**src/rtl/uart_pkg.sv**
```systemverilog
// Shared UART definitions: state encodings for the receive collector and the
// transmit driver, the line terminator and a small saturating helper.
package uart_pkg;

    localparam logic [7:0] ASCII_LF = 8'd10;

    typedef enum logic [1:0] {
        RX_INIT         = 2'd0,
        RX_IDLE         = 2'd1,
        RX_WAIT_RELEASE = 2'd2,
        RX_LINE_DONE    = 2'd3
    } rx_state_t;

    // Transmit driver handshake states, kept beside the receive states so both
    // directions of the UART share one encoding source.
    typedef enum logic [1:0] {
        TX_INIT         = 2'd0,
        TX_IDLE         = 2'd1,
        TX_WAIT_ACK     = 2'd2,
        TX_WAIT_RELEASE = 2'd3
    } tx_state_t;

    // 8-bit increment that sticks at all-ones.
    function automatic logic [7:0] sat_inc8(input logic [7:0] v);
        return (v == 8'hFF) ? v : v + 8'd1;
    endfunction

endpackage

```
**src/rtl/line_buffer_ram.sv**
```systemverilog
// Line buffer storage: DEPTH x 8, synchronous write, registered read.
// Kept separate so it can be mapped onto a block RAM; only the read register
// is reset, the array itself keeps its contents across reset.
module line_buffer_ram #(
    parameter int DEPTH  = 13,
    parameter int ADDR_W = 4
) (
    input  logic              clk,
    input  logic              rst,
    input  logic              we,
    input  logic [ADDR_W-1:0] waddr,
    input  logic [7:0]        wdata,
    input  logic [ADDR_W-1:0] raddr,
    output logic [7:0]        rdata
);

    logic [7:0] mem [DEPTH];

    // Write port: one byte per accepted character.
    always_ff @(posedge clk) begin
        if (we)
            mem[waddr] <= wdata;
    end

    // Read port: addresses past the array hold the previous output.
    always_ff @(posedge clk) begin
        if (rst)
            rdata <= 8'd0;
        else if (int'(raddr) < DEPTH)
            rdata <= mem[raddr];
    end

endmodule

```
**src/rtl/rx_line_collector.sv**
```systemverilog
// Receive line collector: takes bytes from the UART receiver through a
// full/acknowledge handshake, assembles them into a line buffer, and exposes
// the finished line until the consumer releases it.
module rx_line_collector
    import uart_pkg::*;
#(
    parameter int LINE_MAX = 13,
    parameter int ADDR_W   = 4
) (
    input  logic              Clock,
    input  logic              Reset,
    input  logic              RxFull,
    input  logic [7:0]        RxData,
    input  logic              RxErr,
    output logic              RxAck,
    output logic              LineReady,
    output logic [ADDR_W:0]   LineLen,
    output logic              Overflow,
    input  logic              LineTaken,
    input  logic [ADDR_W-1:0] RdAddr,
    output logic [7:0]        RdData,
    output logic [7:0]        ErrCount
);

    rx_state_t         state, state_nxt;
    logic [ADDR_W-1:0] wr_ptr;
    logic              line_close;   // byte in flight ends the line
    logic              line_ovf;     // ...and it ended by filling the buffer

    logic accept, accept_good, release_byte, take, last_slot, is_lf;

    // State register.
    always_ff @(posedge Clock) begin
        if (Reset)
            state <= RX_INIT;
        else
            state <= state_nxt;
    end

    // Next-state logic.
    always_comb begin
        state_nxt = RX_INIT;
        case (state)
            RX_INIT:         state_nxt = RX_IDLE;
            RX_IDLE:         state_nxt = RxFull ? RX_WAIT_RELEASE : RX_IDLE;
            RX_WAIT_RELEASE: state_nxt = RxFull     ? RX_WAIT_RELEASE :
                                         line_close ? RX_LINE_DONE : RX_IDLE;
            RX_LINE_DONE:    state_nxt = LineTaken ? RX_IDLE : RX_LINE_DONE;
            default:         state_nxt = RX_INIT;
        endcase
    end

    // Control strobes decoded from the current state.
    always_comb begin
        accept       = (state == RX_IDLE) && RxFull;
        accept_good  = accept && !RxErr;
        release_byte = (state == RX_WAIT_RELEASE) && !RxFull;
        take         = (state == RX_LINE_DONE) && LineTaken;
        last_slot    = (wr_ptr == ADDR_W'(LINE_MAX - 1));
        is_lf        = (RxData == ASCII_LF);
    end

    // Handshake, write pointer, line flags and error counter.
    always_ff @(posedge Clock) begin
        if (Reset) begin
            RxAck      <= 1'b0;
            LineReady  <= 1'b0;
            LineLen    <= '0;
            Overflow   <= 1'b0;
            ErrCount   <= 8'd0;
            wr_ptr     <= '0;
            line_close <= 1'b0;
            line_ovf   <= 1'b0;
        end else begin
            if (state == RX_INIT) begin
                wr_ptr    <= '0;
                LineReady <= 1'b0;
                Overflow  <= 1'b0;
                RxAck     <= 1'b0;
            end
            if (accept) begin
                RxAck <= 1'b1;
                if (RxErr) begin
                    // Errored byte is dropped and never closes the line.
                    ErrCount   <= sat_inc8(ErrCount);
                    line_close <= 1'b0;
                    line_ovf   <= 1'b0;
                end else begin
                    wr_ptr     <= wr_ptr + 1'b1;
                    line_close <= is_lf || last_slot;
                    line_ovf   <= last_slot && !is_lf;
                end
            end
            if (release_byte) begin
                RxAck <= 1'b0;
                if (line_close) begin
                    LineLen   <= {1'b0, wr_ptr};
                    LineReady <= 1'b1;
                    Overflow  <= line_ovf;
                end
            end
            if (take) begin
                LineReady <= 1'b0;
                Overflow  <= 1'b0;
                wr_ptr    <= '0;
            end
        end
    end

    line_buffer_ram #(
        .DEPTH  (LINE_MAX),
        .ADDR_W (ADDR_W)
    ) u_buf (
        .clk   (Clock),
        .rst   (Reset),
        .we    (accept_good),
        .waddr (wr_ptr),
        .wdata (RxData),
        .raddr (RdAddr),
        .rdata (RdData)
    );

endmodule

```
**config.mk**
```make
export PLATFORM = ihp-sg13g2
export DESIGN_NAME = rx_line_collector
export DESIGN_NICKNAME = d
export VERILOG_FILES = /design/src/rtl/uart_pkg.sv /design/src/rtl/line_buffer_ram.sv /design/src/rtl/rx_line_collector.sv
export SDC_FILE = /design/constraint.sdc
export NUM_CORES = 1
export LEC_CHECK = 0
export BUFFER_PORTS_ARGS = -buffer_cell sg13g2_buf_2
export CORE_ASPECT_RATIO = 1.5
export CORE_MARGIN = 25
export CORE_UTILIZATION = 55
export DETAILED_ROUTE_END_ITERATION = 8
export PLACE_DENSITY = 0.85
export SYNTH_ARGS = -nofsm -noshare
export SYNTH_HDL_FRONTEND = slang
export SYNTH_SLANG_ARGS = --single-unit
```
**constraint.sdc**
```tcl
create_clock -name Clock -period 3.9 [get_ports Clock]
set_clock_uncertainty 0.1 [all_clocks]
set_input_delay 0.195 -clock Clock [delete_from_list [all_inputs] [get_ports Clock]]
set_output_delay 0.195 -clock Clock [all_outputs]
set_load 0.01 [all_outputs]
```
==> flow_metrics.py, run 1 <==
metrics = {
    "floorplan": {
        "nWellTaps": 0,
        "die_x_um": 170.2,
        "fp-row-count": 47,
        "core-area_um2": 21230,
        "die-area_um2": 39180,
        "die_y_um": 230.3,
        "ios": 41,
        "start_util_pct": 56.11,
    },
    "sta": {
        "setup_tns_ps": 0,
        "grt_setup_unrepaired": "no",
        "tightestPinTransition_ps": 877.4,
        "drv_fanout": 1,
        "finalMaxSlewViolations": 0,
        "fmax_mhz": 486.3,
        "min_period_ps": 2056,
        "setup_viol": 0,
        "hold_violations": 0,
        "worst_slack_ps": 1844,
        "period_share_pct": 52.73,
        "slew_headroom_pct": 65.01,
    },
    "pwr": {
        "powerDensity_nw_per_um2": 261.0,
        "ir_drop_v": 0.007070,
        "p_leak_nw": 524.3,
    },
    "setup_path": {
        "critPathMaxStageDelay_ps": 690,
        "critPathMaxFanout": 8,
        "arrival_ps": 2190,
        "path_class": "flop to flop",
        "slowest_stage": "nor3_1",
        "crit_path_end": "u_buf.mem[7][1]",
        "crit_start": "state[0]",
        "r2r_cells": 4,
        "r2r_start": "state[0]",
        "required_ps": 4040,
        "path_cells": "nand3b_1 -> or3_1 -> nor3_1 -> mux2_1",
        "r2r_end": "u_buf.mem[7][1]",
        "cp-end-kind": "flop",
        "start_kind": "flop",
        "r2r_setup_slack_ps": 1840,
    },
    "global_route": {
        "first_global_vias": 4828,
        "grt.overflow.total": 0,
        "grt_pass1_wl_um": 35070,
        "grt_antenna_before_repair": 0,
        "grt_max_degree": 17,
        "grt_use_total_pct": 8.113,
    },
    "cts": {
        "cts_buffer_depth": 3,
        "path_clk_slew_ps": 30,
        "postCtsResizedCells": 0,
        "numCtsBuffers": 49,
        "cts-root-buf": "buf_8",
        "cts_tree": "done",
        "htree_num_levels": 5,
        "clock-sinks": 135,
        "clkLatencyLatePin_ps": 360,
    },
    "hold_path": {
        "worstHoldPathType": "primary input to flop",
    },
    "finish": {
        "diodes": 0,
        "nets": 788,
        "areaGrowthSynthToFinish_pct": 23.00,
        "drive_above_1_share_pct": 12.24,
        "instances_no_fill": 776,
    },
    "yosys": {
        "synth_area_um2": 11910,
        "synth_seq_cells": 135,
        "syn_area_per_cell_um2": 21.35,
        "synth_top_cell_by_area": "dfrbpq_1",
        "synth-xor-area-share_pct": 0.2437,
        "synthDistinctLibCells": 33,
        "synth-simple-area-share_pct": 13.40,
        "synth_compound_area_share_pct": 4.461,
        "synth_flop_cell": "dfrbpq_1",
        "ys_seq_area_share_pct": 55.51,
        "synth_mux_area_share_pct": 21.46,
        "yosys.area.top_type_share_pct": 55.51,
        "syn_inst": 558,
        "synth_area_leaders": "dfrbpq_1 56%, mux2_1 19%, mux4_1 2.9%",
        "yosysWarnings": 1,
        "synth_comb_area_leader": "multiplexers",
    },
    "outcome": {
        "violations": "max-fanout violations",
        "status": "finished, violations left",
    },
    "placed_design": {
        "dp_cells": 711,
        "globalplace.congestion": 0.5078,
        "place_ws_ps": 1895,
        "portBuffers": 39,
        "hpwl_um": 16100,
    },
    "drt": {
        "drt_pass1_iterations": 4,
        "route.detailed.drc": 0,
        "vias_per_cell": 6.219,
        "drtIter0Drc": 297,
        "vias": 4826,
        "routed_wl_um": 22770,
        "drtAntennaViolNets": 0,
        "wl_per_cell_um": 29.34,
    },
    "run": {
        "max-cap-violations": 0,
    },
}
[routing by layer]
metal	vias up	routed length (um)	track usage, %
Metal5	-	12	0
Metal4	2	1481	0.6509
Metal3	200	8498	10.68
Metal2	2240	12780	22.61
Metal1	2384	-	-
[repair_timing]
item | 4_1_cts | 5_1_grt
setup buffers | 0 | 0
hold endpoints to repair | 36 | 2
hold buffers | 8 | 1
[area by class of cell]
class | count | area (um2)
Clock inverter | 7 | 38.10
Clock buffer | 49 | 1504
Tie cell | 136 | 987.0
Timing Repair Buffer | 82 | 747.5
Fill cell | 878 | 6581
Sequential cell | 135 | 6613
Inverter | 9 | 48.99
Multi-Input combinational cell | 358 | 4714
[where the power goes]
group / internal (mW) / switching [mW]
logic: 0.0701 / 0.0864
clock network: 1.22 / 0.498
registers: 1.93 / 0.0185
total: 3.22 / 0.603
[cells in the mapped netlist (2+ instances only)]
library cell / instances
a21o_1: 3
a21oi_1: 20
a221oi_1: 4
a22oi_1: 5
and2_1: 2
and4_1: 3
buf_1: 33
buf_2: 14
buf_8: 6
dfrbpq_1: 135
inv_1: 9
mux2_1: 122
mux4_1: 9
nand2_1: 31
nand2b_1: 29
nand3_1: 21
nand3b_1: 3
nand4_1: 11
nor2_1: 18
nor2b_1: 9
nor3_1: 16
nor3_2: 4
nor4_1: 3
nor4_2: 2
o21ai_1: 22
or2_1: 12
or3_1: 6
[state kept, by name, summed over array words and instances (netlist names)]
| signal | flops |
|---|---|
| RxAck | 1 |
| u_buf.mem | 104 |
| state | 2 |
| wr_ptr | 4 |
| ErrCount | 8 |
| line_ovf | 1 |
| line_close | 1 |
| u_buf.rdata | 8 |
| Overflow | 1 |
| LineReady | 1 |
| LineLen | 4 |
[kinds of logic after synthesis]
family,after synthesis
muxes,131
and+or+nand+nor,171
buffers and inverters,63
AOI/OAI and AO/OA,54
other,2
DFF,135
xor gates and xnor gates,2
[how the worst min path moves through the flow]
stage | to | from | slack, ps | cells past startpoint
after detailed placement | Overflow | Overflow | 200 | 2
after CTS | u_buf.mem[9][6] | RxData[6] | 2 | 2
final | LineLen[1] | Reset | 40 | 3
after global placement | LineReady | LineReady | 190 | 2
after floorplan | state[0] | RxFull | 170 | 1
after global routing | LineLen[0] | Reset | 30 | 3
[critical path, delay by kind of cell (launching register included)]
family           cells  cell delay (ps)
DFF                  1              260
muxes                1              310
and+or+nand+nor      3             1260
[cell usage in the layout (no fill, tap or decap)]
master,count
a21o_1,3
a21oi_1,20
a221oi_1,4
a22oi_1,5
and2_1,2
and4_1,3
buf_1,34
buf_16,16
buf_2,39
buf_8,33
dfrbpq_1,135
dlygate4sd3_1,9
inv_1,16
mux2_1,122
mux4_1,9
nand2_1,31
nand2b_1,29
nand2b_2,1
nand3_1,21
nand3b_1,3
nand4_1,11
nor2_1,18
nor2b_1,9
nor3_1,16
nor3_2,4
nor4_1,3
nor4_2,2
o21ai_1,22
or2_1,12
or3_1,6
tiehi,135
tielo,1
xnor2_1,1
xor2_1,1
[per-stage QoR]
step                area, um2  power, mW  hold WS (ps)  util [%]
floorplan               12890      2.068         169.9         -
global placement        12960      2.102         188.8     61.05
detailed placement      12960      2.107         199.5     61.05
CTS                     14640      3.819         1.552     68.93
global route            14650      3.922         30.64     69.01
finish                  14650      3.825         40.49     69.01
Power figures use the tool's default switching activity.
==> inputs of run 2 (changes only) <==
==> constraint.sdc (replaced) <==
create_clock -name Clock -period 2.1 [get_ports Clock]
set_clock_uncertainty 0.1 [all_clocks]
set_input_delay 0.105 -clock Clock [delete_from_list [all_inputs] [get_ports Clock]]
set_output_delay 0.105 -clock Clock [all_outputs]
set_load 0.01 [all_outputs]
==> run 2 against run 1 <==
  * Register-to-register slack worse by 1500 ps
  * The flow still finishes with violations (max-fanout violations)
  * Count of clock-buffer cells in the layout unchanged
  * Combinational power up 89%
  * Sequential power up 86%
  * First-iteration DRC count up 13%
==> flow_metrics.py, run 2 (synthesis results as in run 1) <==
metrics = {
    "placed_design": {
        "portBuffers": 39,
        "place_ws_ps": 358.8,
        "hpwl_um": 16430,
        "globalplace.congestion": 0.5031,
    },
    "drt": {
        "drtIter0Drc": 335,
        "vias_per_cell": 6.180,
        "drtAntennaViolNets": 0,
        "wl_metal2_um": 13150,
        "wl_per_cell_um": 29.52,
        "routed_wl_um": 23170,
        "vias": 4851,
        "drt_pass1_iterations": 5,
        "route.metal3.wl_um": 8527,
        "highest_layer": "Metal5",
        "route.detailed.drc": 0,
        "wl_metal4_um": 1472,
    },
    "sta": {
        "whs_ps": 29.25,
        "slew_headroom_pct": 82.37,
        "min_period_ps": 1794,
        "finalMaxSlewViolations": 0,
        "hold_violations": 0,
        "fmax_mhz": 557.5,
        "drv_fanout": 1,
        "grt_setup_unrepaired": "no",
        "setup_tns_ps": 0,
        "tightestPinTransition_ps": 442.0,
        "worst_slack_ps": 306.3,
        "setup_viol": 0,
        "period_share_pct": 85.41,
    },
    "finish": {
        "largest_reg_flops": 104,
        "nets": 797,
        "final_cell_mix": "135 x dfrbpq_1, 135 x tiehi, 122 x mux2_1",
        "areaGrowthSynthToFinish_pct": 23.65,
        "largest_register": "u_buf.mem",
        "diodes": 0,
        "fillers": 877,
        "reg_top3": "u_buf.mem: 104 flops, ErrCount: 8 flops, u_buf.rdata: 8 flops",
        "drive_above_1_share_pct": 12.36,
    },
    "outcome": {
        "status": "finished, violations left",
        "violations": "max-fanout violations",
    },
    "global_route": {
        "grt_pass1_wl_um": 35550,
        "grt_use_total_pct": 8.215,
        "first_global_vias": 4926,
        "grt_max_degree": 17,
        "grt.overflow.total": 0,
        "grt_antenna_before_repair": 0,
    },
    "hold_path": {
        "worstHoldPathType": "primary input to flop",
    },
    "run": {
        "max-cap-violations": 0,
    },
    "cts": {
        "numCtsBuffers": 49,
        "cts-root-buf": "buf_8",
        "cts_tree": "done",
        "clock-sinks": 135,
        "path_clk_slew_ps": 30,
        "clkLatencyLatePin_ps": 370,
        "cts_buffer_depth": 3,
        "htree_num_levels": 5,
        "postCtsResizedCells": 0,
    },
    "setup_path": {
        "critPathMaxFanout": 8,
        "start_kind": "flop",
        "path_class": "flop to flop",
        "cp-end-kind": "flop",
        "arrival_ps": 1930,
        "required_ps": 2240,
    },
    "floorplan": {
        "ios": 41,
        "start_util_pct": 56.11,
        "die_x_um": 170.2,
        "fp-row-count": 47,
        "die_y_um": 230.3,
        "die-area_um2": 39180,
        "nWellTaps": 0,
        "core-area_um2": 21230,
    },
    "pwr": {
        "ir_drop_v": 0.01136,
        "p_leak_nw": 523.0,
        "finalPower_mw": 7.116,
        "powerDensity_nw_per_um2": 483.1,
    },
}
==> run 2: changes by cell type in the layout (fill, tap and decap cells not counted), sizes merged <==
cell         previous run  this run
dlygate4sd3             9        10
buf                   122       130
==> run 2: area by class of cell <==
class	count	area [um2]	share of cell area (%)
Sequential cell	135	6613	44.89
Clock buffer	49	1504	10.21
Tie cell	136	987.0	6.700
Multi-Input combinational cell	358	4714	32.00
Timing Repair Buffer	91	825.6	5.604
Inverter	9	48.99	0.3326
Clock inverter	7	38.10	0.2587
==> run 2: path summary, 6_finish.rpt <==
| path | slack [ps] | from | cells past startpoint | to |
|---|---|---|---|---|
| max | 310 | state[0] | 5 | u_buf.mem[11][2] |
| min | 30 | LineTaken | 4 | wr_ptr[3] |
| max reg2reg | 310 | state[0] | 5 | u_buf.mem[11][2] |
| min reg2reg | 200 | LineLen[3] | 2 | LineLen[3] |
==> run 2: metal layers <==
layer   track usage, %  up-vias
Metal4          0.7438        4
Metal1               -     2394
Metal3           10.85      186
Metal2           22.76     2267
Metal5               0        -
==> run 2: repair_timing <==
| item | 4_1_cts | 5_1_grt |
|---|---|---|
| hold buffers | 10 | 0 |
| endpoints found under the hold margin | 46 | 0 |
| setup buffers | 0 | 0 |
==> run 2: worst max-delay path: stages, from the launching register on <==
cell and delay [ps]:
dfrbpq_1 260, nand3b_1 280, buf_1 200, nand2b_2 220, nor3_2 360, mux2_1 250
==> run 2: per-stage QoR <==
step | instances | cell area (um2) | utilization, %
CTS | 785 | 14730 | 69.38
finish | 785 | 14730 | 69.38
detailed placement | 719 | 13030 | 61.34
floorplan | 692 | 12890 | -
global route | 785 | 14730 | 69.38
global placement | 719 | 13030 | 61.34
==> run 2: report_power, final <==
group	switching [mW]	total [mW]	internal (mW)
clock	0.934	3.20	2.26
combinational	0.164	0.296	0.132
sequential	0.0333	3.62	3.59
==> inputs of run 3 (changes only) <==
--- a/config.mk
+++ b/config.mk
@@ -6,11 +6,14 @@
 export NUM_CORES = 1
 export LEC_CHECK = 0
 export BUFFER_PORTS_ARGS = -buffer_cell sg13g2_buf_2
+export CELL_PAD_IN_SITES_DETAIL_PLACEMENT = 1
+export CELL_PAD_IN_SITES_GLOBAL_PLACEMENT = 2
 export CORE_ASPECT_RATIO = 1.5
 export CORE_MARGIN = 25
-export CORE_UTILIZATION = 55
+export CORE_UTILIZATION = 44
 export DETAILED_ROUTE_END_ITERATION = 8
-export PLACE_DENSITY = 0.85
+export PLACE_DENSITY = 0.91
+export SLEW_MARGIN = 20
 export SYNTH_ARGS = -nofsm -noshare
 export SYNTH_HDL_FRONTEND = slang
 export SYNTH_SLANG_ARGS = --single-unit
==> run 3 against run 2 <==
  * The flow still finishes with violations (max-fanout violations)
  * Critical path depth is the same
  * Cell area grew 0.49%
  * Count of clock-buffer cells in the layout is the same
  * Critical path type unchanged
  * Critical endpoint is now u_buf.mem[0][2]
  * Largest power group unchanged
  * Highest routed layer unchanged
==> flow_metrics.py, run 3 (synthesis results as in run 1) <==
metrics = {
    "finish": {
        "final_area_um2": 14800,
        "drive_above_1_share_pct": 12.09,
        "fillers": 1622,
        "multi_input_area_um2": 4714,
        "diodes": 0,
        "largest_register": "u_buf.mem",
        "instances_no_fill": 794,
        "reg_top3": "u_buf.mem: 104 flops, ErrCount: 8 flops, u_buf.rdata: 8 flops",
        "final_core_util_pct": 56.44,
        "register_area_um2": 6613,
        "nets": 806,
        "areaGrowthSynthToFinish_pct": 24.26,
        "largest_reg_flops": 104,
        "final_cell_mix": "135 x dfrbpq_1, 135 x tiehi, 122 x mux2_1",
    },
    "sta": {
        "whs_ps": 23.07,
        "slew_headroom_pct": 71.49,
        "period_share_pct": 88.51,
        "grt_setup_unrepaired": "no",
        "min_period_ps": 1859,
        "finalMaxSlewViolations": 0,
        "tightestPinTransition_ps": 714.8,
        "setup_tns_ps": 0,
        "fmax_mhz": 538.0,
        "setup_viol": 0,
        "drv_fanout": 1,
        "worst_slack_ps": 241.4,
        "hold_violations": 0,
    },
    "cts": {
        "cts_buffer_depth": 3,
        "path_clk_slew_ps": 20,
        "cts_setup_buffers": 0,
        "cts_tree": "done",
        "clkLatencyLatePin_ps": 370,
        "numCtsBuffers": 49,
        "cts-root-buf": "buf_8",
        "htree_num_levels": 5,
        "postCtsResizedCells": 0,
        "clock-sinks": 135,
    },
    "drt": {
        "drtIter0Drc": 227,
        "routed_wl_um": 24550,
        "vias_per_cell": 5.956,
        "route.metal3.wl_um": 9464,
        "route.detailed.drc": 0,
        "wl_metal2_um": 14510,
        "drt_pass1_iterations": 4,
        "vias": 4729,
        "drtAntennaViolNets": 0,
        "wl_per_cell_um": 30.91,
        "wl_metal4_um": 571,
    },
    "pwr": {
        "clock_power_share_pct": 45.1,
        "p_int_mw": 5.987,
        "ir_drop_v": 0.004831,
        "seq_power_share_pct": 50.7,
        "power.switching_mw": 1.153,
        "powerDensity_nw_per_um2": 482.4,
        "pwr-share-comb_pct": 4.2,
        "switching_share_pct": 16.14,
        "finalPower_mw": 7.141,
        "p_leak_nw": 730.7,
    },
    "setup_path": {
        "critPathMaxStageDelay_ps": 630,
        "path_cells": "nand3b_1 -> buf_1 -> nor4_2 -> nor2b_1 -> mux2_1",
        "required_ps": 2240,
        "path_class": "flop to flop",
        "r2r_setup_slack_ps": 240,
        "slowest_stage": "nor2b_1",
        "start_kind": "flop",
        "critPathMaxFanout": 8,
        "critical_path.top_delay_family": "simple AND/OR/NAND/NOR gates",
        "cp-end-kind": "flop",
        "arrival_ps": 2000,
        "path_buf_inv": 1,
    },
    "placed_design": {
        "portBuffers": 39,
        "hpwl_um": 18320,
        "dp_cells": 727,
        "place_ws_ps": 255.5,
        "globalplace.congestion": 0.4941,
        "place_area_um2": 13080,
    },
    "global_route": {
        "grt.overflow.total": 0,
        "grt_max_degree": 17,
        "grt_pass1_wl_um": 37740,
        "grt_use_total_pct": 7.371,
        "grt_antenna_before_repair": 0,
        "first_global_vias": 5133,
    },
    "floorplan": {
        "die_y_um": 251.5,
        "ios": 41,
        "fp-row-count": 52,
        "die-area_um2": 46370,
        "nWellTaps": 0,
        "die_x_um": 184.4,
        "core-area_um2": 26230,
        "start_util_pct": 45.42,
    },
    "run": {
        "max-cap-violations": 0,
    },
    "outcome": {
        "status": "finished, violations left",
        "violations": "max-fanout violations",
    },
    "hold_path": {
        "worstHoldPathType": "primary input to flop",
    },
}
[run 3: cell types whose count changed in the layout (fill, tap and decap cells not counted)]
cell           change
buf_1              +9
dlygate4sd3_1      +1
buf_2              -1
[run 3: path summary, 6_finish.rpt]
kind                                 from               to  cells past startpoint
worst min-delay path            RxData[2]         line_ovf                      5
worst max register to register   state[0]  u_buf.mem[0][2]                      5
worst max-delay path             state[0]  u_buf.mem[0][2]                      5
worst min register to register      RxAck            RxAck                      2
[run 3: final cells by class]
type,instances,share of cell area [%]
clock buffers,49,10.16
tie cells,136,6.667
inverters,9,0.3309
multi-input cells,358,31.84
flip-flops and latches,135,44.67
clock inverters,7,0.2574
repair buffers,100,6.067
[run 3: tightest hold or removal path: stages]
cell,delay (ps)
buf_2,60
nor2_1,70
nand4_1,60
a22oi_1,60
nor2_1,50
[run 3: routing by layer]
metal	global-route usage, %	share of wire [%]	vias to the layer above
Metal2	20.45	59	2242
Metal5	0	0.0081	-
Metal4	0.2148	2.3	2
Metal3	10.06	39	71
Metal1	-	-	2414
[run 3: repair_timing]
item / in CTS / in global routing
hold buffers: 11 / 0
endpoints found under the hold margin: 47 / 0
setup endpoints to repair: 0 / 0
[run 3: power by group through the flow]
stage	registers (mW)	clock network, mW	logic [mW]
after floorplan	3.64	0	0.204
after detailed placement	3.65	0	0.278
final	3.62	3.22	0.299
after CTS	3.62	3.25	0.296
after global placement	3.64	0	0.274
after global routing	3.63	3.39	0.331
